This design was run with modified .lib files in place of the original ASAP7 PDK's. Gate delays, capacitances and power were changed (see the excerpt below), so these are not the results of the original ASAP7. The PDK's .lef, .gds and wire RC files are unchanged.

**src/rtl/dotprod_pkg.sv**
```systemverilog
// dotprod_pkg: shared widths and FSM encoding for the dot-product pipeline
package dotprod_pkg;
  localparam int DATA_W = 8;
  localparam int ADDR_W = 4;
  localparam int NUMS_BITS = 4;
  localparam int NUMS_DATA = 1 << NUMS_BITS;
  localparam int ACC_W = 2 * DATA_W + NUMS_BITS;
  typedef enum logic [1:0] {S_IDLE, S_RUN, S_DRAIN, S_DONE} state_e;
endpackage

```
**src/rtl/dot_product_pipeline_if.sv**
```systemverilog
// dot_product_pipeline_if: SRAM read stream in, product writes and sum out
interface dot_product_pipeline_if import dotprod_pkg::*; #(
  parameter int Data_Width = DATA_W,
  parameter int Addr_Width = ADDR_W,
  parameter int Nums_Data_in_bits = NUMS_BITS,
  parameter int Acc_Width = 2 * Data_Width + Nums_Data_in_bits
);
  logic                    start;
  logic                    In_Valid;
  logic [Data_Width-1:0]   Data_A;
  logic [Data_Width-1:0]   Data_B;
  logic [Addr_Width-1:0]   In_Addr;
  logic                    Prod_Valid;
  logic [Addr_Width-1:0]   Prod_Addr;
  logic [2*Data_Width-1:0] Prod_Data;
  logic [Acc_Width-1:0]    Sum_Out;
  logic                    Done;
  logic                    Busy;
  logic                    Extra_Err;
  modport master (output start, In_Valid, Data_A, Data_B, In_Addr,
                  input Prod_Valid, Prod_Addr, Prod_Data, Sum_Out, Done, Busy, Extra_Err);
  modport slave (input start, In_Valid, Data_A, Data_B, In_Addr,
                 output Prod_Valid, Prod_Addr, Prod_Data, Sum_Out, Done, Busy, Extra_Err);
endinterface

```
**src/rtl/dot_product_pipeline_mult_reg.sv**
```systemverilog
// dp_mult_reg: S1 operand register and S2 product register with valid/address pass-through
module dp_mult_reg #(
  parameter int DW = 8,
  parameter int AW = 4
) (
  input  logic          clk,
  input  logic          rst,
  input  logic          in_valid,
  input  logic [DW-1:0] a,
  input  logic [DW-1:0] b,
  input  logic [AW-1:0] addr,
  output logic          out_valid,
  output logic [AW-1:0] out_addr,
  output logic [2*DW-1:0] out_data
);
  logic          v1_q, v1_d, v2_q, v2_d;
  logic [DW-1:0] a1_q, a1_d, b1_q, b1_d;
  logic [AW-1:0] ad1_q, ad1_d, ad2_q, ad2_d;
  logic [2*DW-1:0] p2_q, p2_d;
  always_comb begin
    v1_d = in_valid;
    a1_d = a;
    b1_d = b;
    ad1_d = addr;
    v2_d = v1_q;
    ad2_d = ad1_q;
    p2_d = {{DW{1'b0}}, a1_q} * {{DW{1'b0}}, b1_q};
  end
  always_ff @(posedge clk) begin
    if (rst) begin
      v1_q <= 1'b0;
      a1_q <= '0;
      b1_q <= '0;
      ad1_q <= '0;
      v2_q <= 1'b0;
      ad2_q <= '0;
      p2_q <= '0;
    end else begin
      v1_q <= v1_d;
      a1_q <= a1_d;
      b1_q <= b1_d;
      ad1_q <= ad1_d;
      v2_q <= v2_d;
      ad2_q <= ad2_d;
      p2_q <= p2_d;
    end
  end
  assign out_valid = v2_q;
  assign out_addr = ad2_q;
  assign out_data = p2_q;
endmodule

```
**src/rtl/dot_product_pipeline.sv**
```systemverilog
// dot_product_pipeline: streams Nums_Data operand pairs, writes each product, accumulates the dot product
module dot_product_pipeline import dotprod_pkg::*; #(
  parameter int Data_Width = DATA_W,
  parameter int Addr_Width = ADDR_W,
  parameter int Nums_Data_in_bits = NUMS_BITS,
  parameter int Acc_Width = 2 * Data_Width + Nums_Data_in_bits
) (
  input logic clk,
  input logic Comp_reset,
  dot_product_pipeline_if.slave io
);
  localparam logic [Nums_Data_in_bits:0] N_ALL = {1'b1, {Nums_Data_in_bits{1'b0}}};
  localparam logic [Nums_Data_in_bits:0] N_LAST = {1'b0, {Nums_Data_in_bits{1'b1}}};
  state_e state_q, state_d;
  logic [Nums_Data_in_bits:0] in_cnt_q, in_cnt_d, acc_cnt_q, acc_cnt_d;
  logic [Acc_Width-1:0] acc_q, acc_d;
  logic err_q, err_d;
  logic go, accept, last;
  logic pv;
  logic [Addr_Width-1:0] pa;
  logic [2*Data_Width-1:0] pd;
  dp_mult_reg #(.DW(Data_Width), .AW(Addr_Width)) u_mult (
    .clk(clk), .rst(Comp_reset), .in_valid(accept),
    .a(io.Data_A), .b(io.Data_B), .addr(io.In_Addr),
    .out_valid(pv), .out_addr(pa), .out_data(pd)
  );
  // start is only honoured from IDLE, so a final beat with start simply completes the run
  always_comb begin
    go = state_q == S_IDLE && io.start;
    accept = state_q == S_RUN && io.In_Valid;
    last = accept && in_cnt_q == N_LAST;
    state_d = go ? S_RUN
            : last ? S_DRAIN
            : (state_q == S_DRAIN && acc_cnt_q == N_ALL) ? S_DONE
            : state_q == S_DONE ? S_IDLE
            : state_q;
    in_cnt_d = go ? '0 : in_cnt_q + {{Nums_Data_in_bits{1'b0}}, accept};
    acc_cnt_d = go ? '0 : acc_cnt_q + {{Nums_Data_in_bits{1'b0}}, pv};
    acc_d = go ? '0 : pv ? acc_q + {{(Acc_Width-2*Data_Width){1'b0}}, pd} : acc_q;
    err_d = go ? 1'b0 : err_q | (io.In_Valid && state_q == S_DRAIN);
  end
  always_ff @(posedge clk) begin
    if (Comp_reset) begin
      state_q <= S_IDLE;
      in_cnt_q <= '0;
      acc_cnt_q <= '0;
      acc_q <= '0;
      err_q <= 1'b0;
    end else begin
      state_q <= state_d;
      in_cnt_q <= in_cnt_d;
      acc_cnt_q <= acc_cnt_d;
      acc_q <= acc_d;
      err_q <= err_d;
    end
  end
  assign io.Prod_Valid = pv;
  assign io.Prod_Addr = pa;
  assign io.Prod_Data = pd;
  assign io.Sum_Out = acc_q;
  assign io.Done = state_q == S_DONE;
  assign io.Busy = state_q == S_RUN || state_q == S_DRAIN;
  assign io.Extra_Err = err_q;
endmodule

```
**src/flat_wrapper.sv**
```systemverilog
// flat-port wrapper written by rule: the top's interface ports become plain ports
module dot_product_pipeline_flat import dotprod_pkg::*;
#(
  parameter int Data_Width = DATA_W,
  parameter int Addr_Width = ADDR_W,
  parameter int Nums_Data_in_bits = NUMS_BITS,
  parameter int Acc_Width = 2 * Data_Width + Nums_Data_in_bits
)
  (clk, Comp_reset, io_start, io_In_Valid, io_Data_A, io_Data_B, io_In_Addr, io_Prod_Valid, io_Prod_Addr, io_Prod_Data, io_Sum_Out, io_Done, io_Busy, io_Extra_Err);
  dot_product_pipeline_if #(.Data_Width(Data_Width), .Addr_Width(Addr_Width), .Nums_Data_in_bits(Nums_Data_in_bits), .Acc_Width(Acc_Width)) io_i ();
  input logic clk;
  input logic Comp_reset;
  input wire logic [$bits(io_i.start)-1:0] io_start;
  input wire logic [$bits(io_i.In_Valid)-1:0] io_In_Valid;
  input wire logic [$bits(io_i.Data_A)-1:0] io_Data_A;
  input wire logic [$bits(io_i.Data_B)-1:0] io_Data_B;
  input wire logic [$bits(io_i.In_Addr)-1:0] io_In_Addr;
  output wire logic [$bits(io_i.Prod_Valid)-1:0] io_Prod_Valid;
  output wire logic [$bits(io_i.Prod_Addr)-1:0] io_Prod_Addr;
  output wire logic [$bits(io_i.Prod_Data)-1:0] io_Prod_Data;
  output wire logic [$bits(io_i.Sum_Out)-1:0] io_Sum_Out;
  output wire logic [$bits(io_i.Done)-1:0] io_Done;
  output wire logic [$bits(io_i.Busy)-1:0] io_Busy;
  output wire logic [$bits(io_i.Extra_Err)-1:0] io_Extra_Err;
  assign io_i.start = io_start;
  assign io_i.In_Valid = io_In_Valid;
  assign io_i.Data_A = io_Data_A;
  assign io_i.Data_B = io_Data_B;
  assign io_i.In_Addr = io_In_Addr;
  assign io_Prod_Valid = io_i.Prod_Valid;
  assign io_Prod_Addr = io_i.Prod_Addr;
  assign io_Prod_Data = io_i.Prod_Data;
  assign io_Sum_Out = io_i.Sum_Out;
  assign io_Done = io_i.Done;
  assign io_Busy = io_i.Busy;
  assign io_Extra_Err = io_i.Extra_Err;
  dot_product_pipeline #(.Data_Width(Data_Width), .Addr_Width(Addr_Width), .Nums_Data_in_bits(Nums_Data_in_bits), .Acc_Width(Acc_Width)) u_core (.clk(clk), .Comp_reset(Comp_reset), .io(io_i));
endmodule
```
**config.mk**
```make
export PLATFORM = asap7
export DESIGN_NAME = dot_product_pipeline_flat
export DESIGN_NICKNAME = d
export VERILOG_FILES = /design/src/rtl/dotprod_pkg.sv /design/src/rtl/dot_product_pipeline_if.sv /design/src/rtl/dot_product_pipeline_mult_reg.sv /design/src/rtl/dot_product_pipeline.sv /design/src/flat_wrapper.sv
export SDC_FILE = /design/constraint.sdc
export NUM_CORES = 1
export LEC_CHECK = 0
export BUFFER_PORTS_ARGS = -buffer_cell BUFx2_ASAP7_75t_R
export CORE_ASPECT_RATIO = 1.1
export CORE_MARGIN = 1.2
export CORE_UTILIZATION = 45
export CORNER = TC
export DETAILED_ROUTE_END_ITERATION = 8
export PLACE_DENSITY = 0.68
export SETUP_SLACK_MARGIN = 15.0
export SLEW_MARGIN = 0
export SYNTH_ARGS = -nofsm -noshare
export SYNTH_HDL_FRONTEND = slang
export SYNTH_HIERARCHICAL = 1
export SYNTH_MINIMUM_KEEP_SIZE = 0
export SYNTH_SLANG_ARGS = --single-unit
export TC_NLDM_LIB_FILES = /design/modified/asap7sc7p5t_AO_RVT_TT_nldm_211120.lib /design/modified/asap7sc7p5t_INVBUF_RVT_TT_nldm_220122.lib /design/modified/asap7sc7p5t_OA_RVT_TT_nldm_211120.lib /design/modified/asap7sc7p5t_SIMPLE_RVT_TT_nldm_211120.lib /design/modified/asap7sc7p5t_SEQ_RVT_TT_nldm_220123.lib
```
**constraint.sdc**
```tcl
# times in ps, capacitances in fF
create_clock -name clk -period 380 [get_ports clk]
set_clock_uncertainty 20 [all_clocks]
set_input_delay 38 -clock clk [delete_from_list [all_inputs] [get_ports clk]]
set_output_delay 38 -clock clk [all_outputs]
set_load 0.5 [all_outputs]
```
**asap7_excerpts/config.mk**
```make
# Excerpt of asap7/config.mk
# A value set with ?= is a default, which the design's own settings replace.
export DONT_USE_CELLS          = *x1p*_ASAP7* *xp*_ASAP7*
export DONT_USE_CELLS          += SDF* ICG*
export PLACE_DENSITY ?= 0.60
export MIN_ROUTING_LAYER       ?= M2
export MIN_CLK_ROUTING_LAYER   ?= M4
export MAX_ROUTING_LAYER       ?= M7
```
**asap7_excerpts/tech.lef**
```lef
# Excerpt of asap7/lef/asap7_tech_1x_201209.lef
LAYER M1
  TYPE ROUTING ;
  DIRECTION VERTICAL ;
  PITCH 0.036 ;
  WIDTH 0.018 ;
END M1
LAYER M2
  TYPE ROUTING ;
  DIRECTION HORIZONTAL ;
  WIDTH 0.018 ;
  PITCH 0.045 0.036 ;
END M2
LAYER M3
  TYPE ROUTING ;
  DIRECTION VERTICAL ;
  PITCH 0.036 ;
  WIDTH 0.018 ;
END M3
LAYER M4
  TYPE ROUTING ;
  DIRECTION HORIZONTAL ;
  PITCH 0.048 ;
  WIDTH 0.024 ;
END M4
LAYER M5
  TYPE ROUTING ;
  DIRECTION VERTICAL ;
  PITCH 0.048 ;
  WIDTH 0.024 ;
END M5
LAYER M6
  TYPE ROUTING ;
  DIRECTION HORIZONTAL ;
  PITCH 0.064 ;
  WIDTH 0.032 ;
END M6
LAYER M7
  TYPE ROUTING ;
  DIRECTION VERTICAL ;
  PITCH 0.064 ;
  WIDTH 0.032 ;
  TYPE ROUTING ;
  DIRECTION VERTICAL ;
END M7
# Excerpt of asap7/lef/asap7sc7p5t_28_R_1x_220121a.lef
SITE asap7sc7p5t
  CLASS CORE ;
  SIZE 0.054 BY 0.270 ;
END asap7sc7p5t
```
**asap7_excerpts/setRC.tcl**
```tcl
# Excerpt of asap7/setRC.tcl
# kohm/um and fF/um, for estimates until the routed wires are extracted.
set_layer_rc -layer M2 -resistance 4.62311E-02 -capacitance 1.84542E-01
set_layer_rc -layer M3 -resistance 3.63251E-02 -capacitance 1.53955E-01
set_layer_rc -layer M4 -resistance 2.03083E-02 -capacitance 1.89434E-01
set_layer_rc -layer M5 -resistance 1.93005E-02 -capacitance 1.71593E-01
set_layer_rc -layer M6 -resistance 1.18619E-02 -capacitance 1.76146E-01
set_layer_rc -layer M7 -resistance 1.25311E-02 -capacitance 1.47030E-01
set_wire_rc -signal -resistance 3.23151E-02 -capacitance 1.73323E-01
set_wire_rc -clock -resistance 5.13971E-02 -capacitance 1.44549E-01
```
**asap7_excerpts/modified/cells.lib**
```liberty
/* Modified .lib (not the original ASAP7 values) */
/* An excerpt, not the whole library; the values are the modified ones that the flow read. Cells:
   for some kinds of gate, the type with the most instances after synthesis of run 1. Some cells of
   the worst setup path after layout of run 1 are included. Some of that path's arcs have their
   delay table, with only the index points near the path's slews and loads. Where several tables fit
   an arc's edges, the slowest sets its delay; tables that set no delay on this path are left out.
   Further tables are examples, with their first few index points only. Units and nominal
   conditions, the same in each file, are given once. Other cells, attributes and tables are
   omitted. */
/* /design/modified/asap7sc7p5t_AO_RVT_TT_nldm_211120.lib (modified) */
library (asap7sc7p5t_AO_RVT_TT_nldm_211120) {
  delay_model : table_lookup;
  capacitive_load_unit (1,ff);
  leakage_power_unit : "1pW";
  time_unit : "1ps";
  voltage_unit : "1V";
  nom_voltage : 0.7;
  lu_table_template (delay_template_7x7_x1) {
    variable_1 : input_net_transition;
    variable_2 : total_output_net_capacitance;
  }
  cell (AO21x1_ASAP7_75t_R) {
    area : 0.08748;
    leakage_power () {
      value : 189.279;
    }
    pin (Y) {
      direction : output;
      function : "(A1 * A2) + (B)";
      timing () {
        related_pin : "A2";
        timing_sense : positive_unate;
        timing_type : combinational;
        cell_fall (delay_template_7x7_x1) {
          index_1 ("5, 10");
          index_2 ("0.72, 1.44");
          values ( \
            "15.1194, 17.5326", \
            "16.2567, 18.6728" \
          );
        }
      }
    }
    pin (A1) {
      direction : input;
      capacitance : 0.561585;
    }
    pin (A2) {
      direction : input;
      capacitance : 0.57572;
    }
    pin (B) {
      direction : input;
      capacitance : 0.576444;
    }
  }
}
/* /design/modified/asap7sc7p5t_INVBUF_RVT_TT_nldm_220122.lib (modified) */
library (asap7sc7p5t_INVBUF_RVT_TT_nldm_211120) {
  lu_table_template (delay_template_7x7_x1) {
    variable_1 : input_net_transition;
    variable_2 : total_output_net_capacitance;
  }
  cell (BUFx2_ASAP7_75t_R) {
    area : 0.0729;
    leakage_power () {
      value : 167.804;
    }
    pin (Y) {
      direction : output;
      function : "A";
    }
    pin (A) {
      direction : input;
      capacitance : 0.42208;
    }
  }
  cell (BUFx6f_ASAP7_75t_R) {
    area : 0.1458;
    pin (Y) {
      direction : output;
      function : "A";
      timing () {
        related_pin : "A";
        timing_sense : positive_unate;
        timing_type : combinational;
        cell_rise (delay_template_7x7_x1) {
          index_1 ("10, 20");
          index_2 ("5.76, 11.52, 23.04");
          values ( \
            "13.3738, 16.3974, 22.0395", \
            "15.7139, 18.7249, 24.3619" \
          );
        }
      }
    }
    pin (A) {
      direction : input;
      capacitance : 0.950267;
    }
  }
  cell (INVx1_ASAP7_75t_R) {
    area : 0.04374;
    leakage_power () {
      value : 76.7382;
    }
    pin (Y) {
      direction : output;
      function : "!A";
      timing () {
        related_pin : "A";
        timing_sense : negative_unate;
        timing_type : combinational;
        cell_rise (delay_template_7x7_x1) {
          index_1 ("10, 20, 40");
          index_2 ("0.72, 1.44, 2.88, 5.76");
          values ( \
            "5.4806, 7.31802, 10.9071, 18.1049", \
            "7.30372, 9.61922, 13.3337, 20.4482", \
            "9.88464, 13.0401, 17.7887, 25.176" \
          );
        }
      }
    }
    pin (A) {
      direction : input;
      capacitance : 0.576533;
    }
  }
}
/* /design/modified/asap7sc7p5t_OA_RVT_TT_nldm_211120.lib (modified) */
library (asap7sc7p5t_OA_RVT_TT_nldm_211120) {
  lu_table_template (delay_template_7x7_x1) {
    variable_1 : input_net_transition;
    variable_2 : total_output_net_capacitance;
  }
  cell (OA21x2_ASAP7_75t_R) {
    area : 0.10206;
    leakage_power () {
      value : 337.862;
    }
    pin (Y) {
      direction : output;
      function : "(A1 * B) + (A2 * B)";
    }
    pin (A1) {
      direction : input;
      capacitance : 0.593512;
    }
    pin (A2) {
      direction : input;
      capacitance : 0.625833;
    }
    pin (B) {
      direction : input;
      capacitance : 0.61274;
    }
  }
  cell (OA221x2_ASAP7_75t_R) {
    area : 0.23328;
    pin (Y) {
      direction : output;
      function : "(A1 * B1 * C) + (A1 * B2 * C) + (A2 * B1 * C) + (A2 * B2 * C)";
      timing () {
        related_pin : "B2";
        timing_sense : positive_unate;
        timing_type : combinational;
        when : "(A1 * !A2 * !B1 * C)";
        cell_fall (delay_template_7x7_x1) {
          index_1 ("10, 20, 40");
          index_2 ("2.88, 5.76");
          values ( \
            "34.6174, 40.4807", \
            "37.2769, 43.1331", \
            "43.4531, 49.3119" \
          );
        }
      }
    }
    pin (A1) {
      direction : input;
      capacitance : 0.926678;
    }
    pin (A2) {
      direction : input;
      capacitance : 0.993074;
    }
    pin (B1) {
      direction : input;
      capacitance : 0.906926;
    }
    pin (B2) {
      direction : input;
      capacitance : 0.976434;
    }
    pin (C) {
      direction : input;
      capacitance : 0.960993;
    }
  }
}
/* /design/modified/asap7sc7p5t_SIMPLE_RVT_TT_nldm_211120.lib (modified) */
library (asap7sc7p5t_SIMPLE_RVT_TT_nldm_211120) {
  lu_table_template (delay_template_7x7_x1) {
    variable_1 : input_net_transition;
    variable_2 : total_output_net_capacitance;
  }
  power_lut_template (power_template_7x7_x1) {
    variable_1 : input_transition_time;
    variable_2 : total_output_net_capacitance;
  }
  cell (AND2x2_ASAP7_75t_R) {
    area : 0.08748;
    leakage_power () {
      value : 182.739;
    }
    pin (Y) {
      direction : output;
      function : "(A * B)";
    }
    pin (A) {
      direction : input;
      capacitance : 0.483326;
    }
    pin (B) {
      direction : input;
      capacitance : 0.526322;
    }
  }
  cell (AND3x1_ASAP7_75t_R) {
    area : 0.08748;
    pin (Y) {
      direction : output;
      function : "(A * B * C)";
      timing () {
        related_pin : "C";
        timing_sense : positive_unate;
        timing_type : combinational;
        cell_fall (delay_template_7x7_x1) {
          index_1 ("5, 10");
          index_2 ("0.72, 1.44");
          values ( \
            "11.1118, 13.0836", \
            "12.4537, 14.4184" \
          );
        }
      }
    }
    pin (A) {
      direction : input;
      capacitance : 0.589755;
    }
    pin (B) {
      direction : input;
      capacitance : 0.553015;
    }
    pin (C) {
      direction : input;
      capacitance : 0.55229;
    }
  }
  cell (FAx1_ASAP7_75t_R) {
    area : 0.20412;
    leakage_power () {
      value : 188.848;
    }
    pin (CON) {
      direction : output;
      function : "(!A * !B) + (!A * !CI) + (!B * !CI)";
      timing () {
        related_pin : "B";
        timing_sense : negative_unate;
        timing_type : combinational;
        when : "(A * !CI)";
        cell_fall (delay_template_7x7_x1) {
          index_1 ("5, 10, 20");
          index_2 ("0.72, 1.44");
          values ( \
            "9.59109, 12.1921", \
            "10.4999, 13.1307", \
            "12.4878, 15.1138" \
          );
        }
      }
      internal_power () {
        related_pin : "CI";
        when : "(!A * B)";
        rise_power (power_template_7x7_x1) {
          index_1 ("5, 10, 20");
          index_2 ("0.72, 1.44");
          values ( \
            "0.318095, 0.31933", \
            "0.315845, 0.316932", \
            "0.308979, 0.312277" \
          );
        }
      }
    }
    pin (SN) {
      direction : output;
      function : "(A * B * !CI) + (A * !B * CI) + (!A * B * CI) + (!A * !B * !CI)";
    }
    pin (A) {
      direction : input;
      capacitance : 1.4433;
    }
    pin (B) {
      direction : input;
      capacitance : 1.5774;
    }
    pin (CI) {
      direction : input;
      capacitance : 1.18062;
    }
  }
  cell (NAND2x1_ASAP7_75t_R) {
    area : 0.08748;
    leakage_power () {
      value : 121.343;
    }
    pin (Y) {
      direction : output;
      function : "(!A) + (!B)";
    }
    pin (A) {
      direction : input;
      capacitance : 0.970379;
    }
    pin (B) {
      direction : input;
      capacitance : 0.970524;
    }
  }
  cell (NAND2x2_ASAP7_75t_R) {
    area : 0.1458;
    pin (Y) {
      direction : output;
      function : "(!A) + (!B)";
      timing () {
        related_pin : "B";
        timing_sense : negative_unate;
        timing_type : combinational;
        cell_rise (delay_template_7x7_x1) {
          index_1 ("5, 10, 20, 40");
          index_2 ("1.44, 2.88, 5.76");
          values ( \
            "6.16209, 8.379, 12.6586", \
            "7.4124, 9.6089, 13.8401", \
            "9.68458, 12.1819, 16.417", \
            "12.9494, 16.3054, 21.6591" \
          );
        }
      }
    }
    pin (A) {
      direction : input;
      capacitance : 1.88361;
    }
    pin (B) {
      direction : input;
      capacitance : 1.99873;
    }
  }
  cell (NOR2x1_ASAP7_75t_R) {
    area : 0.08748;
    leakage_power () {
      value : 110.785;
    }
    pin (Y) {
      direction : output;
      function : "(!A * !B)";
    }
    pin (A) {
      direction : input;
      capacitance : 1.15156;
    }
    pin (B) {
      direction : input;
      capacitance : 1.16976;
    }
  }
  cell (NOR2x2_ASAP7_75t_R) {
    area : 0.1458;
    pin (Y) {
      direction : output;
      function : "(!A * !B)";
      timing () {
        related_pin : "B";
        timing_sense : negative_unate;
        timing_type : combinational;
        cell_fall (delay_template_7x7_x1) {
          index_1 ("5, 10");
          index_2 ("1.44, 2.88");
          values ( \
            "7.42695, 9.81637", \
            "8.99059, 11.397" \
          );
        }
      }
    }
    pin (A) {
      direction : input;
      capacitance : 2.22041;
    }
    pin (B) {
      direction : input;
      capacitance : 2.35845;
    }
  }
  cell (OR2x2_ASAP7_75t_R) {
    area : 0.08748;
    leakage_power () {
      value : 199.747;
    }
    pin (Y) {
      direction : output;
      function : "(A) + (B)";
    }
    pin (A) {
      direction : input;
      capacitance : 0.57259;
    }
    pin (B) {
      direction : input;
      capacitance : 0.588463;
    }
  }
  cell (OR3x1_ASAP7_75t_R) {
    area : 0.08748;
    pin (Y) {
      direction : output;
      function : "(A) + (B) + (C)";
      timing () {
        related_pin : "A";
        timing_sense : positive_unate;
        timing_type : combinational;
        cell_fall (delay_template_7x7_x1) {
          index_1 ("5, 10, 20, 40");
          index_2 ("0.72, 1.44");
          values ( \
            "18.537, 21.1251", \
            "19.2856, 21.8745", \
            "21.3522, 23.9349", \
            "25.2922, 27.9333" \
          );
        }
      }
    }
    pin (A) {
      direction : input;
      capacitance : 0.668405;
    }
    pin (B) {
      direction : input;
      capacitance : 0.62496;
    }
    pin (C) {
      direction : input;
      capacitance : 0.625283;
    }
  }
  cell (XNOR2x2_ASAP7_75t_R) {
    area : 0.16038;
    leakage_power () {
      value : 257.825;
    }
    pin (Y) {
      direction : output;
      function : "(A * B) + (!A * !B)";
      internal_power () {
        related_pin : "B";
        when : "!A";
        rise_power (power_template_7x7_x1) {
          index_1 ("5, 10");
          index_2 ("1.44, 2.88");
          values ( \
            "0.72964, 0.741318", \
            "0.723741, 0.734935" \
          );
        }
      }
    }
    pin (A) {
      direction : input;
      capacitance : 0.933749;
    }
    pin (B) {
      direction : input;
      capacitance : 0.902734;
    }
  }
  cell (XOR2x2_ASAP7_75t_R) {
    area : 0.16038;
    pin (Y) {
      direction : output;
      function : "(A * !B) + (!A * B)";
      timing () {
        related_pin : "A";
        timing_sense : negative_unate;
        timing_type : combinational;
        when : "B";
        cell_rise (delay_template_7x7_x1) {
          index_1 ("10, 20");
          index_2 ("1.44, 2.88");
          values ( \
            "26.3625, 29.3303", \
            "28.9022, 31.8384" \
          );
        }
      }
    }
    pin (A) {
      direction : input;
      capacitance : 0.884004;
    }
    pin (B) {
      direction : input;
      capacitance : 0.93315;
    }
  }
}
/* /design/modified/asap7sc7p5t_SEQ_RVT_TT_nldm_220123.lib (modified) */
library (asap7sc7p5t_SEQ_RVT_TT_nldm_220123) {
  lu_table_template (delay_template_7x7) {
    variable_1 : input_net_transition;
    variable_2 : total_output_net_capacitance;
  }
  power_lut_template (passive_power_template_7x1) {
    variable_1 : input_transition_time;
  }
  cell (DFFHQNx1_ASAP7_75t_R) {
    area : 0.2916;
    leakage_power () {
      value : 225.142;
    }
    pin (QN) {
      direction : output;
      function : "IQN";
      timing () {
        related_pin : "CLK";
        timing_sense : non_unate;
        timing_type : rising_edge;
        cell_rise (delay_template_7x7) {
          index_1 ("10, 20");
          index_2 ("0.72, 1.44, 2.88");
          values ( \
            "38.889, 42.7918, 49.1422", \
            "41.4957, 45.3995, 51.7493" \
          );
        }
      }
    }
    pin (CLK) {
      direction : input;
      capacitance : 0.536452;
      internal_power () {
        when : "(!D * !QN)";
        fall_power (passive_power_template_7x1) {
          index_1 ("5, 10, 20");
          values ( \
            "0.700081, 0.695894, 0.688697" \
          );
        }
      }
    }
    pin (D) {
      direction : input;
      capacitance : 0.631469;
    }
    ff (IQN,IQNN) {
      clocked_on : "CLK";
      next_state : "!D";
    }
  }
}
```
Results with the modified .lib:
== Word level (Yosys, flattened, before mapping) ==
Index checks and enable logic that the tools add are counted.

* Flip-flop bits (word level): 75
* Input port bits: 24
* Output and inout port bits: 44
* Logic and storage cells: 37

* Add/subtract/negate cells: 3
* $mul: 1
* Eq/ne operators: 5
* Multiplexer cells: 4
* Bitwise gates (word level): 1
* Reductions and logical operators: 10

{| class="wikitable"
|+ Operators by type and width
! operator !! count
|-
| $add 20x16->20 || 1
|-
| $mul 8x8->16 || 1
|-
| $add 5x1->5 || 2
|-
| $mux 2 || 3
|-
| $eq 5x4->1 const B || 1
|-
| $eq 5x5->1 const B || 1
|-
| $logic_and 1x1->1 || 5
|-
| $eq 2x2->1 const B || 2
|-
| $reduce_bool 4->1 || 1
|-
| $reduce_bool 3->1 || 1
|-
| $eq 2x1->1 const B || 1
|-
| $logic_not 2->1 || 1
|-
| $reduce_or 2->1 || 1
|-
| $logic_or 1x1->1 || 1
|-
| $mux 1 || 1
|-
| $or 1x1->1 || 1
|}

== Longest topological paths before layout ==
Gate-level depths: netlist of run 1.

* Depth in word-level cells: 5
* Depth in mapped cells: 19
* Depth with buffers taken out: 18

== Cells and area by module ==
Netlist of run 1, hierarchy kept.

{| class="wikitable"
|+ By module, submodules not included
! module !! times used !! cells each !! area each (um2) !! seq. area each (um2)
|-
| dp_mult_reg || 1 || 409 || 50.272 || 12.247
|-
| dot_product_pipeline || 1 || 285 || 35.400 || 9.623
|}

== Worst setup path after synthesis of run 1 ==
Ideal clock, no wire load.

* Path type: register -> register
* From: register u_core.u_mult.a1_q[0]
* To: register u_core.u_mult.p2_q[14] (netlist: u_core/u_mult/out_data[14])
* Setup time: 13.8 ps
* Arrival time: 398.3 ps
* Required time: 346.2 ps
* Setup slack: -52.1 ps
* Cell stages (with the launch flop): 18
* Buffers on the path: 1
* Cell sequence: DFFHQNx1 BUFx2 NOR2x1 AND2x2 FAx1 XOR2x2 FAx1 INVx1 FAx1 INVx1 FAx1 MAJx2 OA221x2 OR3x1 AND3x1 AO21x1 OR4x1 NAND2x2

* Word-level cells in the longest chain between the ends: 1

{| class="wikitable"
|+ RTL lines
! item !! line !! RTL
|-
| from (decl) || dot_product_pipeline_mult_reg.sv:17 || <nowiki>logic [DW-1:0] a1_q, a1_d, b1_q, b1_d;</nowiki>
|-
| from (signal assigned) || dot_product_pipeline_mult_reg.sv:32 || <nowiki>a1_q <= '0;</nowiki>
|-
| from (signal assigned) || dot_product_pipeline_mult_reg.sv:40 || <nowiki>a1_q <= a1_d;</nowiki>
|-
| $mul 8x8->16 || dot_product_pipeline_mult_reg.sv:27 || <nowiki>p2_d = {{DW{1'b0}}, a1_q} * {{DW{1'b0}}, b1_q};</nowiki>
|-
| to (signal assigned) || dot_product_pipeline_mult_reg.sv:45 || <nowiki>p2_q <= p2_d;</nowiki>
|-
| to (decl) || dot_product_pipeline_mult_reg.sv:19 || <nowiki>logic [2*DW-1:0] p2_q, p2_d;</nowiki>
|}

No other way between the ends.
A chain may end at the register's enable or synchronous reset.

== Worst setup path in the final report of run 1 ==
* From: register u_core.u_mult.a1_q[2]
* To: register u_core.u_mult.p2_q[14] (netlist: u_core/u_mult/out_data[14])

Same word-level chain as after synthesis.

== The excerpt's cells in the synthesized netlist of run 1 ==
{| class="wikitable"
|+ Cells by type
! cell !! count !! total area (um2)
|-
| INVx1 || 108 || 4.724
|-
| NOR2x1 || 80 || 6.998
|-
| DFFHQNx1 || 75 || 21.870
|-
| AND2x2 || 63 || 5.511
|-
| XNOR2x2 || 51 || 8.179
|-
| FAx1 || 36 || 7.348
|-
| BUFx2 || 32 || 2.333
|-
| AND3x1 || 24 || 2.100
|-
| XOR2x2 || 22 || 3.528
|-
| OA21x2 || 22 || 2.245
|-
| NAND2x1 || 21 || 1.837
|-
| AO21x1 || 18 || 1.575
|-
| OR2x2 || 17 || 1.487
|-
| OR3x1 || 15 || 1.312
|-
| BUFx6f || 5 || 0.729
|-
| OA221x2 || 2 || 0.467
|-
| NAND2x2 || 1 || 0.146
|-
| types not in the excerpt (26) || 102 || 13.282
|-
| all cells || 694 || 85.672
|}

== Worst setup path after layout of run 1, arc by arc ==
With extracted wires. A load is pins plus wire; the timer also models wire resistance, so a delay can differ from the table's value at that load.

* Path type: register -> register
* Clock arrival at the launching flip-flop: 43.2 ps

{| class="wikitable"
|+ Arc by arc
! cell !! timing arc !! edges !! input wire delay (ps) !! input slew (ps) !! fanout !! load (fF) !! cell delay (ps)
|-
| DFFHQNx1 || CLK -> QN || rise -> rise || 0.0 || 18.1 || 1 || 0.98 || 42.4
|-
| BUFx6f || A -> Y || rise -> rise || 0.1 || 16.1 || 5 || 7.75 || 15.7
|-
| BUFx12f || A -> Y || rise -> rise || 0.3 || 11.5 || 5 || 7.23 || 12.4
|-
| NOR2x2 || B -> Y || rise -> fall || 1.1 || 8.7 || 2 || 1.96 || 9.4
|-
| XOR2x2 || A -> Y || fall -> rise || 0.2 || 13.1 || 1 || 1.02 || 26.3
|-
| XNOR2x2 || B -> Y || rise -> fall || 0.1 || 8.4 || 2 || 1.80 || 28.0
|-
| XOR2x2 || B -> Y || fall -> rise || 0.3 || 10.5 || 1 || 1.33 || 26.6
|-
| FAx1 || CI -> SN || rise -> fall || 0.1 || 9.6 || 1 || 0.77 || 23.7
|-
| INVx1 || A -> Y || fall -> rise || 0.1 || 17.1 || 1 || 1.61 || 9.3
|-
| FAx1 || B -> CON || rise -> fall || 0.1 || 11.7 || 1 || 0.62 || 10.5
|-
| INVx1 || A -> Y || fall -> rise || 0.0 || 13.6 || 1 || 1.20 || 7.5
|-
| FAx1 || CI -> CON || rise -> fall || 0.1 || 9.1 || 2 || 1.51 || 12.3
|-
| MAJx2 || C -> Y || fall -> fall || 0.1 || 19.2 || 3 || 2.89 || 21.2
|-
| OA221x2 || B2 -> Y || fall -> fall || 0.2 || 10.7 || 3 || 3.10 || 35.1
|-
| OR3x1 || A -> Y || fall -> fall || 0.4 || 18.4 || 1 || 0.64 || 20.7
|-
| AND3x1 || C -> Y || fall -> fall || 0.1 || 8.1 || 1 || 0.64 || 11.7
|-
| AO21x1 || A2 -> Y || fall -> fall || 0.0 || 5.6 || 2 || 1.28 || 17.1
|-
| OR4x1 || B -> Y || fall -> fall || 0.1 || 10.9 || 1 || 2.08 || 30.6
|-
| NAND2x2 || B -> Y || fall -> rise || 0.2 || 17.4 || 1 || 0.88 || 8.2
|}

* Arrival time: 415.3 ps
* Required time: 394.5 ps
* Setup slack: -20.7 ps

Results with the modified .lib:
==> results of run 1 <==
## power breakdown
part	internal (uW)	switching (uW)	total [uW]
Combinational	112	86.1	198
Sequential	297	4.29	301
Clock	49.3	96.2	146
Total	458	187	645
## worst reg2reg max path, delay by kind of cell, from the launching register on
family | cells | stage delay, ps
AOI/OAI and AO/OA | 2 | 53
xor gates and xnor gates | 3 | 81
adders and majority gates | 4 | 68
buffers and inverters | 4 | 45
DFF | 1 | 42
and+or+nand+nor | 5 | 82
## per-layer routing
metal  vias to the layer above  part of all wire  wire length, um  GRT usage
M7                           -                 0                0          0
M1                        2460                 -                -          -
M5                           0             0.021               31     0.0168
M4                          41             0.066               96     0.0232
M6                           0                 0                0          0
M2                        3202              0.38              548      0.143
M3                         213              0.54              783      0.159
## logic make-up (layout without fill, tap and decap cells)
logic type	count (synthesis)	count (layout)	synth area share
DFF	75	75	0.255
adders and majority gates	54	54	0.114
and+or+nand+nor	235	235	0.246
AOI/OAI and AO/OA	104	104	0.150
buffers and inverters	152	335	0.0972
xor gates and xnor gates	74	74	0.139
## final timing paths
kind / start / endpoint / slack (ps) / depth (start not counted)
worst max-delay path: u_core/u_mult/a1_q[2] / u_core/u_mult/out_data[14] / -21 / 18
worst min-delay path: Comp_reset / u_core/u_mult/out_data[15] / 5 / 3
worst max register to register: u_core/u_mult/a1_q[2] / u_core/u_mult/out_data[14] / -21 / 18
worst min register to register: u_core/u_mult/ad1_q[2] / u_core/u_mult/out_addr[2] / 20 / 1
## stage by stage
step	area [sq um]	utilization	setup TNS [ps]
finish	106	0.565	-80.9
global route	106	0.565	-163
CTS	105	0.562	-80.8
detailed placement	98.6	0.527	-143
global placement	98.6	0.527	-107
floorplan	86.3	-	-72.7
## sequential cells by signal (all words and copies together) (netlist names)
name,cells
u_core/acc_cnt_q,5
u_core/u_mult/out_addr,4
u_core/io.Sum_Out,20
u_core/u_mult/out_valid,1
u_core/in_cnt_q,5
u_core/io.Extra_Err,1
u_core/state_q,2
u_core/u_mult/a1_q,8
u_core/u_mult/b1_q,8
u_core/u_mult/ad1_q,4
u_core/u_mult/out_data,16
u_core/u_mult/v1_q,1
## cell type report
class | instances | area (sq um)
Inverter | 111 | 4.91
Clock inverter | 7 | 0.627
Clock buffer | 9 | 0.919
Sequential cell | 75 | 21.9
Timing Repair Buffer | 208 | 18.2
Tap cell | 106 | 3.09
Multi-Input combinational cell | 467 | 56.1
Fill cell | 945 | 81.3
## what timing repair did
| action | 4_1_cts | 5_1_grt |
|---|---|---|
| resized for setup | 12 | 2 |
| endpoints found under the setup margin | 7 | 8 |
| hold buffers | 41 | 0 |
| pin swaps | 12 | 12 |
| setup buffers | 12 | 6 |
| hold endpoints to repair | 21 | 0 |
## cells in the final DEF, fill, tap and decap left out, types with 4 or more instances in the layout
cell type and n:
BUFx4 9, NAND2x1 21, AOI211x1 5, AOI21x1 14
DFFHQNx1 75, OR2x2 17, AO22x1 4, OA211x2 8
NOR2x2 10, BUFx6f 21, MAJx2 16, AO21x1 18
AO221x1 4, AND3x1 24, FAx1 36, NOR2x1 70
AND4x1 4, OR4x1 4, BUFx3 76, XNOR2x2 51
AND2x2 63, OR3x1 15, BUFx2 108, AO32x1 6
OAI21x1 9, INVx3 4, OA21x2 22, XOR2x2 22
INVx1 108
==> run_results.csv, run 1 <==
group,metric,value,unit
worst_setup_path,crit_type,"flop to flop",
worst_setup_path,critPathMostFrequentCell,"FAx1",
flow_run,drv_cap,0,
placed_design,dp_cells,908,
sta,fmax,2500,MHz
synthesis,synthFlopType,"DFFHQNx1",
worst_setup_path,slowest_stage,"DFFHQNx1",
sta,timing.final.ws_setup,-20.7,ps
power_and_ir_drop,ir_drop,1.79,mV
finish,instances_no_fill,983,
worst_setup_path,critPathLaunchType,"flop",
power_and_ir_drop,power_density,6100,nW/um^2
route,dr.pass1.iters,4,
synthesis,synth_fp_nets,754,
min_path,min_path_type,"primary input to flop",
route,wl_per_cell,1.48,um
synthesis,synth_area_leaders,"DFFHQNx1, XNOR2x2, FAx1",
cts,cts.sinks,75,
floorplan,io_pins,68,
worst_setup_path,worstPathCellList,"BUFx6f > BUFx12f > NOR2x2 > XOR2x2 > XNOR2x2 > XOR2x2 > FAx1 > INVx1 > FAx1 > INVx1 > FAx1 > MAJx2 > OA221x2 > OR3x1 > AND3x1 > AO21x1 > OR4x1 > NAND2x2",
placed_design,port_buffers,67,
outcome,violations,"negative setup slack",
route,num_vias,5916,
synthesis,ys_seq_elements,75,
synthesis,ys_seq_area_frac,0.255,
worst_setup_path,crit_fanout,5,
finish,finalNetCount,932,
route,first_iter_violations,196,
synthesis,async_reset_ff_frac,0,
synthesis,syn_inst,694,
sta,grt_setup_unrepaired,"yes",
worst_setup_path,critPathTopFamily,"XOR/XNOR gates",
placed_design,dp_hpwl,1.19,mm
route,ant_nets,0,
global_route,grt_pass1_vias,5940,
sta,setup_viol,5,
floorplan,start_util,0.458,
cts,tritoncts,"built",
sta,whs,5.13,ps
route,vias_per_cell,6.02,
global_route,grt-ovfl-total,0,
floorplan,die-area,262,sq um
global_route,grt_max_degree,32,
sta,timing.final.crit_share,1.05,
synthesis,postSynthAreaPerCell,0.123,sq um
synthesis,yosys.area.top_type_share,0.255,
synthesis,yosysUniqueCellTypes,43,
cts,clk_latency,44,ps
synthesis,synth_largest_area_cell,"DFFHQNx1",
outcome,status,"complete, but fails checks",
power_and_ir_drop,power.total,645,uW
route,drt_wl_total,1.46,mm
global_route,grt_pass1_wl,2.53,mm
sta,worst_pin_slew,84.2,ps
worst_setup_path,cp_num_buf_inv,4,
synthesis,yosysMostFrequentCell,"INVx1",
power_and_ir_drop,leakage,0.131,uW
floorplan,fp-row-count,53,
cts,cts-root-buf,"BUFx4",
sta,slew_violations,0,
placed_design,place_congestion,0.575,
floorplan,die_h,16.9,um
sta,period_minus_slack,401,ps
cts,clk_pin_slew,19,ps
floorplan,dieWidth,15.6,um
placed_design,dpl_worst_slack,-37.4,ps
cts,cts.htree.levels,3,
finish,layout-drive-gt1-share,0.513,
worst_setup_path,critPathArrivalTime,415,ps
synthesis,netlist_top_cells_count,"INVx1, NOR2x1, DFFHQNx1",
cts,cts_buffers,9,
synthesis,synth_area,85.7,sq um
synthesis,ys_warn_count,34,
cts,ctsLongestPathBuffers,2,
finish,diodes,0,
floorplan,core_area,187,sq um
worst_setup_path,max_stage_delay,42,ps
sta,max_slew_margin,0.737,
worst_setup_path,required,395,ps
route,drc,0,
sta,hold_viol_final,0,
worst_setup_path,cp-end-kind,"flop",
finish,area_delta_synth_final,23.4,%
global_route,track_usage,0.0710,
Note: power is estimated with default switching activity, not from simulation.
==> run 2: changes to the inputs <==
--- a/config.mk
+++ b/config.mk
@@ -11,7 +11,7 @@
 export CORE_UTILIZATION = 45
 export CORNER = TC
 export DETAILED_ROUTE_END_ITERATION = 8
-export PLACE_DENSITY = 0.68
+export PLACE_DENSITY = 0.65
 export SETUP_SLACK_MARGIN = 15.0
 export SLEW_MARGIN = 0
 export SYNTH_ARGS = -nofsm -noshare
==> constraint.sdc (replaced) <==
# times in ps, capacitances in fF
create_clock -name clk -period 420 [get_ports clk]
set_clock_uncertainty 20 [all_clocks]
set_input_delay 42 -clock clk [delete_from_list [all_inputs] [get_ports clk]]
set_output_delay 42 -clock clk [all_outputs]
set_load 0.5 [all_outputs]
Results with the modified .lib:
==> run 2 against run 1 <==
Compared with the run above:
- the flow now finishes without violations
- sequential power down 9.0%
- non-clock buffer count decreased by 31
- cell area shrank 3.0%
- critical endpoint unchanged
- highest routed layer unchanged
- critical path depth shrank 2
- power down 12%
- sequential cell count unchanged
- setup slack improved by 36 ps
- fmax down 1.1%
- core utilization down 1.7 points
- largest cell class unchanged
- register-to-register slack improved by 36 ps
- hold slack better by 1.2 ps
==> run_results.csv, run 2 (synthesized netlist as in run 1, its figures left out) <==
group,metric,value,unit
placed_design,dpl_worst_slack,-32.8,ps
finish,fillers,955,
sta,slew_violations,0,
route,num_vias,5767,
finish,final_common_cell,"INVx1",
worst_setup_path,critPathTopFamily,"XOR/XNOR gates",
route,dr.pass1.iters,4,
sta,period_minus_slack,405,ps
placed_design,port_buffers,67,
worst_setup_path,r2r_cells,16,
power_and_ir_drop,leakage,0.124,uW
finish,area_delta_synth_final,19.7,%
cts,clk_pin_slew,18,ps
worst_setup_path,cp_num_cells,16,
global_route,track_usage,0.0701,
worst_setup_path,timing.rr.start,"u_core/u_mult/a1_q[2]",
worst_setup_path,crit_fanout,4,
global_route,grt-ovfl-total,0,
cts,tritoncts,"built",
global_route,grt_pass1_vias,5816,
route,wl_per_cell,1.52,um
power_and_ir_drop,power_density,5520,nW/um^2
cts,ctsLongestPathBuffers,2,
route,drt-m2-wl,566,um
sta,grt_setup_unrepaired,"yes",
route,first_iter_violations,108,
floorplan,dieWidth,15.6,um
outcome,status,"finished, final reports clean",
worst_setup_path,critPathLaunchType,"flop",
route,drt_wl_total,1.45,mm
finish,largest_reg_flops,20,
worst_setup_path,critPathMostFrequentCell,"XNOR2x2",
route,wl_m4,84,um
route,vias_per_cell,6.06,
sta,max_slew_margin,0.509,
route,ant_nets,0,
floorplan,die_h,16.9,um
cts,clk_latency,45,ps
worst_setup_path,r2r-end,"u_core/u_mult/out_data[14]",
global_route,grt_pass1_wl,2.51,mm
cts,cts-root-buf,"BUFx4",
sta,worst_pin_slew,157,ps
worst_setup_path,r2r_setup_slack,15,ps
finish,register_area,21.9,sq um
worst_setup_path,slowest_stage,"DFFHQNx1",
route,drc,0,
sta,fmax,2470,MHz
cts,cts.htree.levels,3,
min_path,min_path_type,"primary input to flop",
sta,hold_viol_final,0,
cts,cts_buffers,9,
worst_setup_path,crit_path_start,"u_core/u_mult/a1_q[2]",
floorplan,fp-row-count,53,
flow_run,drv_cap,0,
finish,finalNetCount,901,
route,route.m3.wl,759,um
finish,mostFrequentLayoutCells,"INVx1, BUFx2, DFFHQNx1",
worst_setup_path,required,435,ps
power_and_ir_drop,ir_drop,1.64,mV
worst_setup_path,crit_type,"flop to flop",
placed_design,place_congestion,0.556,
worst_setup_path,critPathArrivalTime,420,ps
sta,setup_viol,0,
sta,whs,6.30,ps
global_route,grt_max_degree,32,
placed_design,dp_hpwl,1.14,mm
finish,diodes,0,
worst_setup_path,cp_num_buf_inv,2,
finish,multi_input_area,56.1,sq um
floorplan,core_area,187,sq um
floorplan,io_pins,68,
cts,cts.sinks,75,
worst_setup_path,worstPathCellList,"BUFx6f > NOR2x2 > XOR2x2 > XNOR2x2 > XNOR2x2 > XNOR2x2 > FAx1 > INVx1 > FAx1 > MAJx2 > OA221x2 > OR3x1 > AND3x1 > AO21x1 > OR4x1 > NAND2x2",
floorplan,start_util,0.458,
worst_setup_path,max_stage_delay,47,ps
worst_setup_path,cp-end-kind,"flop",
floorplan,die-area,262,sq um
finish,layout-drive-gt1-share,0.495,
worst_setup_path,endpoint,"u_core/u_mult/out_data[14]",
sta,timing.final.ws_setup,14.9,ps
sta,timing.final.crit_share,0.964,
power_and_ir_drop,power.total,566,uW
run 2: tightest hold or removal path: stages:
cell and delay [ps]:
BUFx2 12, AO21x1 15, AND2x2 13
run 2: metrics by stage:
stage               instances  TNS [ps]  instance area (sq um)   util
global route              951         0                    103  0.548
CTS                       941         0                    101  0.542
global placement          866     -42.0                   94.5  0.505
finish                    951         0                    103  0.548
floorplan                 694         0                   86.3      -
detailed placement        866     -63.1                   94.5  0.505
run 2: what timing repair did:
item	4_1_cts	5_1_grt
hold endpoints to repair	20	3
resized for setup	8	5
setup buffers	23	7
pin swaps	24	23
endpoints found under the setup margin	6	4
gates cloned	0	0
hold buffers	37	3
run 2: area by class of cell:
cell class,count,share of cell area
clock buffer,9,0.00896
clock inverter,6,0.00654
inverter,111,0.0479
multi-input combinational,467,0.547
sequential,75,0.213
tap,106,0.0301
timing repair buffer,177,0.146
run 2: where the power goes:
group / total (uW) / internal (uW) / switching, uW
Clock: 124 / 40.8 / 83.5
Combinational: 168 / 93.0 / 75.1
Sequential: 274 / 269 / 4.52
run 2: how the worst min path moves through the flow:
stage / startpoint / to / slack [ps] / depth (start not counted)
2_1_floorplan: u_core/u_mult/ad1_q[0] / u_core/u_mult/out_addr[0] / 21 / 1
3_3_place_gp: u_core/u_mult/v1_q / u_core/u_mult/out_valid / 21 / 1
3_5_place_dp: u_core/u_mult/ad1_q[3] / u_core/u_mult/out_addr[3] / 22 / 1
4_1_cts: io_Data_B[2] / u_core/u_mult/b1_q[2] / 0.01 / 3
5_1_grt: io_In_Valid / u_core/io.Extra_Err / 3 / 3
6_report: io_In_Valid / u_core/io.Extra_Err / 6 / 3
run 2: routing by layer:
metal / global-route usage / share of wire / vias to the layer above
M7: 0 / 0 / -
M6: 0 / 0 / 0
M5: 0.0176 / 0.025 / 0
M4: 0.0204 / 0.058 / 40
M3: 0.152 / 0.52 / 217
M2: 0.148 / 0.39 / 3113
M1: - / - / 2397
==> run 3: changes to the inputs <==
--- a/config.mk
+++ b/config.mk
@@ -6,12 +6,11 @@
 export NUM_CORES = 1
 export LEC_CHECK = 0
 export BUFFER_PORTS_ARGS = -buffer_cell BUFx2_ASAP7_75t_R
-export CORE_ASPECT_RATIO = 1.1
+export CORE_ASPECT_RATIO = 0.75
 export CORE_MARGIN = 1.2
-export CORE_UTILIZATION = 45
+export CORE_UTILIZATION = 36
 export CORNER = TC
 export DETAILED_ROUTE_END_ITERATION = 8
-export PLACE_DENSITY = 0.65
 export SETUP_SLACK_MARGIN = 15.0
 export SLEW_MARGIN = 0
 export SYNTH_ARGS = -nofsm -noshare
Results with the modified .lib:
==> run 3 against run 2 <==
Compared with the run above:
- combinational power is essentially flat
- power is 3.2% higher
- sequential share of layout area hardly changed
==> run_results.csv, run 3 (synthesized netlist as in run 1, its figures left out) <==
group,metric,value,unit
route,ant_nets,0,
worst_setup_path,cp-end-kind,"flop",
power_and_ir_drop,ir_drop,2.05,mV
placed_design,dp_hpwl,1.14,mm
worst_setup_path,crit_type,"flop to flop",
global_route,grt-ovfl-total,0,
worst_setup_path,timing.rr.start,"u_core/u_mult/b1_q[4]",
worst_setup_path,r2r_setup_slack,16,ps
sta,slew_violations,0,
finish,finalNetCount,903,
route,drt-m2-wl,684,um
route,drc,0,
cts,clk_pin_slew,22,ps
floorplan,core_area,230,sq um
cts,cts-root-buf,"BUFx4",
route,wl_per_cell,1.54,um
finish,diodes,0,
route,vias_per_cell,6.14,
cts,clk_latency,45,ps
global_route,track_usage,0.0581,
flow_run,drv_cap,0,
cts,cts.sinks,75,
floorplan,io_pins,68,
worst_setup_path,slowest_stage,"DFFHQNx1",
cts,ctsLongestPathBuffers,2,
power_and_ir_drop,power_density,5690,nW/um^2
route,first_iter_violations,117,
worst_setup_path,critPathLaunchType,"flop",
route,num_vias,5798,
sta,max_slew_margin,0.710,
finish,fillers,1161,
power_and_ir_drop,leakage,0.124,uW
sta,period_minus_slack,404,ps
placed_design,dp_cells,857,
floorplan,start_util,0.372,
worst_setup_path,r2r_cells,16,
worst_setup_path,crit_fanout,8,
worst_setup_path,max_stage_delay,43,ps
route,wl_m4,107,um
outcome,status,"finished, final reports clean",
floorplan,dieWidth,20.2,um
placed_design,place_congestion,0.517,
global_route,grt_max_degree,32,
floorplan,fp-row-count,48,
cts,tritoncts,"built",
worst_setup_path,r2r-end,"u_core/u_mult/out_data[14]",
min_path,holdCritStartpoint,"Comp_reset",
worst_setup_path,critPathArrivalTime,420,ps
global_route,grt_pass1_vias,5326,
min_path,min_path_type,"primary input to flop",
finish,mostFrequentLayoutCells,"BUFx2, INVx1, DFFHQNx1",
cts,cts.htree.levels,3,
floorplan,die_h,15.8,um
sta,worst_pin_slew,92.9,ps
worst_setup_path,worstPathCellList,"BUFx6f > NOR2x2 > XOR2x2 > XNOR2x2 > XNOR2x2 > XNOR2x2 > FAx1 > INVx1 > FAx1 > MAJx2 > OA221x2 > OR3x1 > AND3x1 > AO21x1 > OR4x1 > NAND2x2",
sta,timing.final.crit_share,0.961,
sta,fmax,2480,MHz
placed_design,port_buffers,67,
route,route.m3.wl,628,um
sta,whs,6.72,ps
finish,area_delta_synth_final,19.9,%
route,dr.pass1.iters,4,
sta,hold_viol_final,0,
sta,setup_viol,0,
finish,instances_no_fill,944,
finish,largest_reg_flops,20,
worst_setup_path,required,436,ps
finish,layout-drive-gt1-share,0.492,
worst_setup_path,critPathMostFrequentCell,"XNOR2x2",
floorplan,die-area,319,sq um
sta,grt_setup_unrepaired,"yes",
cts,cts_buffers,9,
min_path,hold_path_depth,2,
route,topRoutingLayerUsed,"M5",
global_route,grt_pass1_wl,2.46,mm
route,drt_wl_total,1.46,mm
min_path,min_to,"u_core/u_mult/out_data[15]",
## run 3: changes by cell type in the layout (fill, tap and decap cells not counted), sizes merged
cell,previous run,this run
CKINVDC,1,4
BUF,186,188
INV,116,114
## run 3: repair_timing
action / in CTS / in global routing
endpoints found under the setup margin: 5 / 5
setup buffers: 14 / 16
pin swaps: 24 / 21
hold endpoints to repair: 20 / 1
hold buffers: 40 / 1
resized for setup: 3 / 3
## run 3: power by group
part	switching, uW	internal [uW]
clock	95.3	49.4
combinational	75.3	91.8
sequential	4.30	268
## run 3: worst max-delay path by stage
stage                                     start                    endpoint  slack (ps)  depth (start not counted)
after detailed placement  u_core/u_mult/b1_q[7]  u_core/u_mult/out_data[14]         -22                         14
after global routing      u_core/u_mult/a1_q[1]  u_core/u_mult/out_data[14]           1                         18
after CTS                 u_core/u_mult/a1_q[1]  u_core/u_mult/out_data[14]          -2                         18
after floorplan           u_core/u_mult/b1_q[7]  u_core/u_mult/out_data[14]          11                         17
final                     u_core/u_mult/b1_q[4]  u_core/u_mult/out_data[14]          16                         16
after global placement    u_core/u_mult/b1_q[7]  u_core/u_mult/out_data[14]         -18                         14
## run 3: area by class of cell
class | instances | area, sq um | area share
multi-input combinational | 467 | 55.8 | 0.543
sequential | 75 | 21.9 | 0.213
timing repair buffer | 179 | 14.8 | 0.144
inverter | 111 | 4.91 | 0.0478
tap | 96 | 2.80 | 0.0272
clock inverter | 7 | 1.59 | 0.0155
clock buffer | 9 | 0.919 | 0.00894
## run 3: routing by layer
layer,GRT usage,vias to the layer above
M7,0,-
M6,0,0
M5,0.0146,0
M4,0.0207,36
M3,0.101,206
M2,0.148,3153
M1,-,2403
## run 3: critical path, delay by kind of cell, from the launching register on
family,cells,cell delay (ps)
fa+ha+maj,3,60
compound gates,2,52
simple gates,5,83
flops,1,43
buf+inv,2,25
xor+xnor,4,106
## run 3: through the flow
stage	area, sq um	setup TNS (ps)	util	power (uW)	setup WS, ps
floorplan	86.3	0	-	422	11.2
global placement	94.2	-27.0	0.409	437	-17.9
detailed placement	94.2	-38.5	0.409	438	-21.6
CTS	101	-1.53	0.439	586	-1.53
global route	103	0	0.446	603	1.33
finish	103	0	0.446	584	16.3
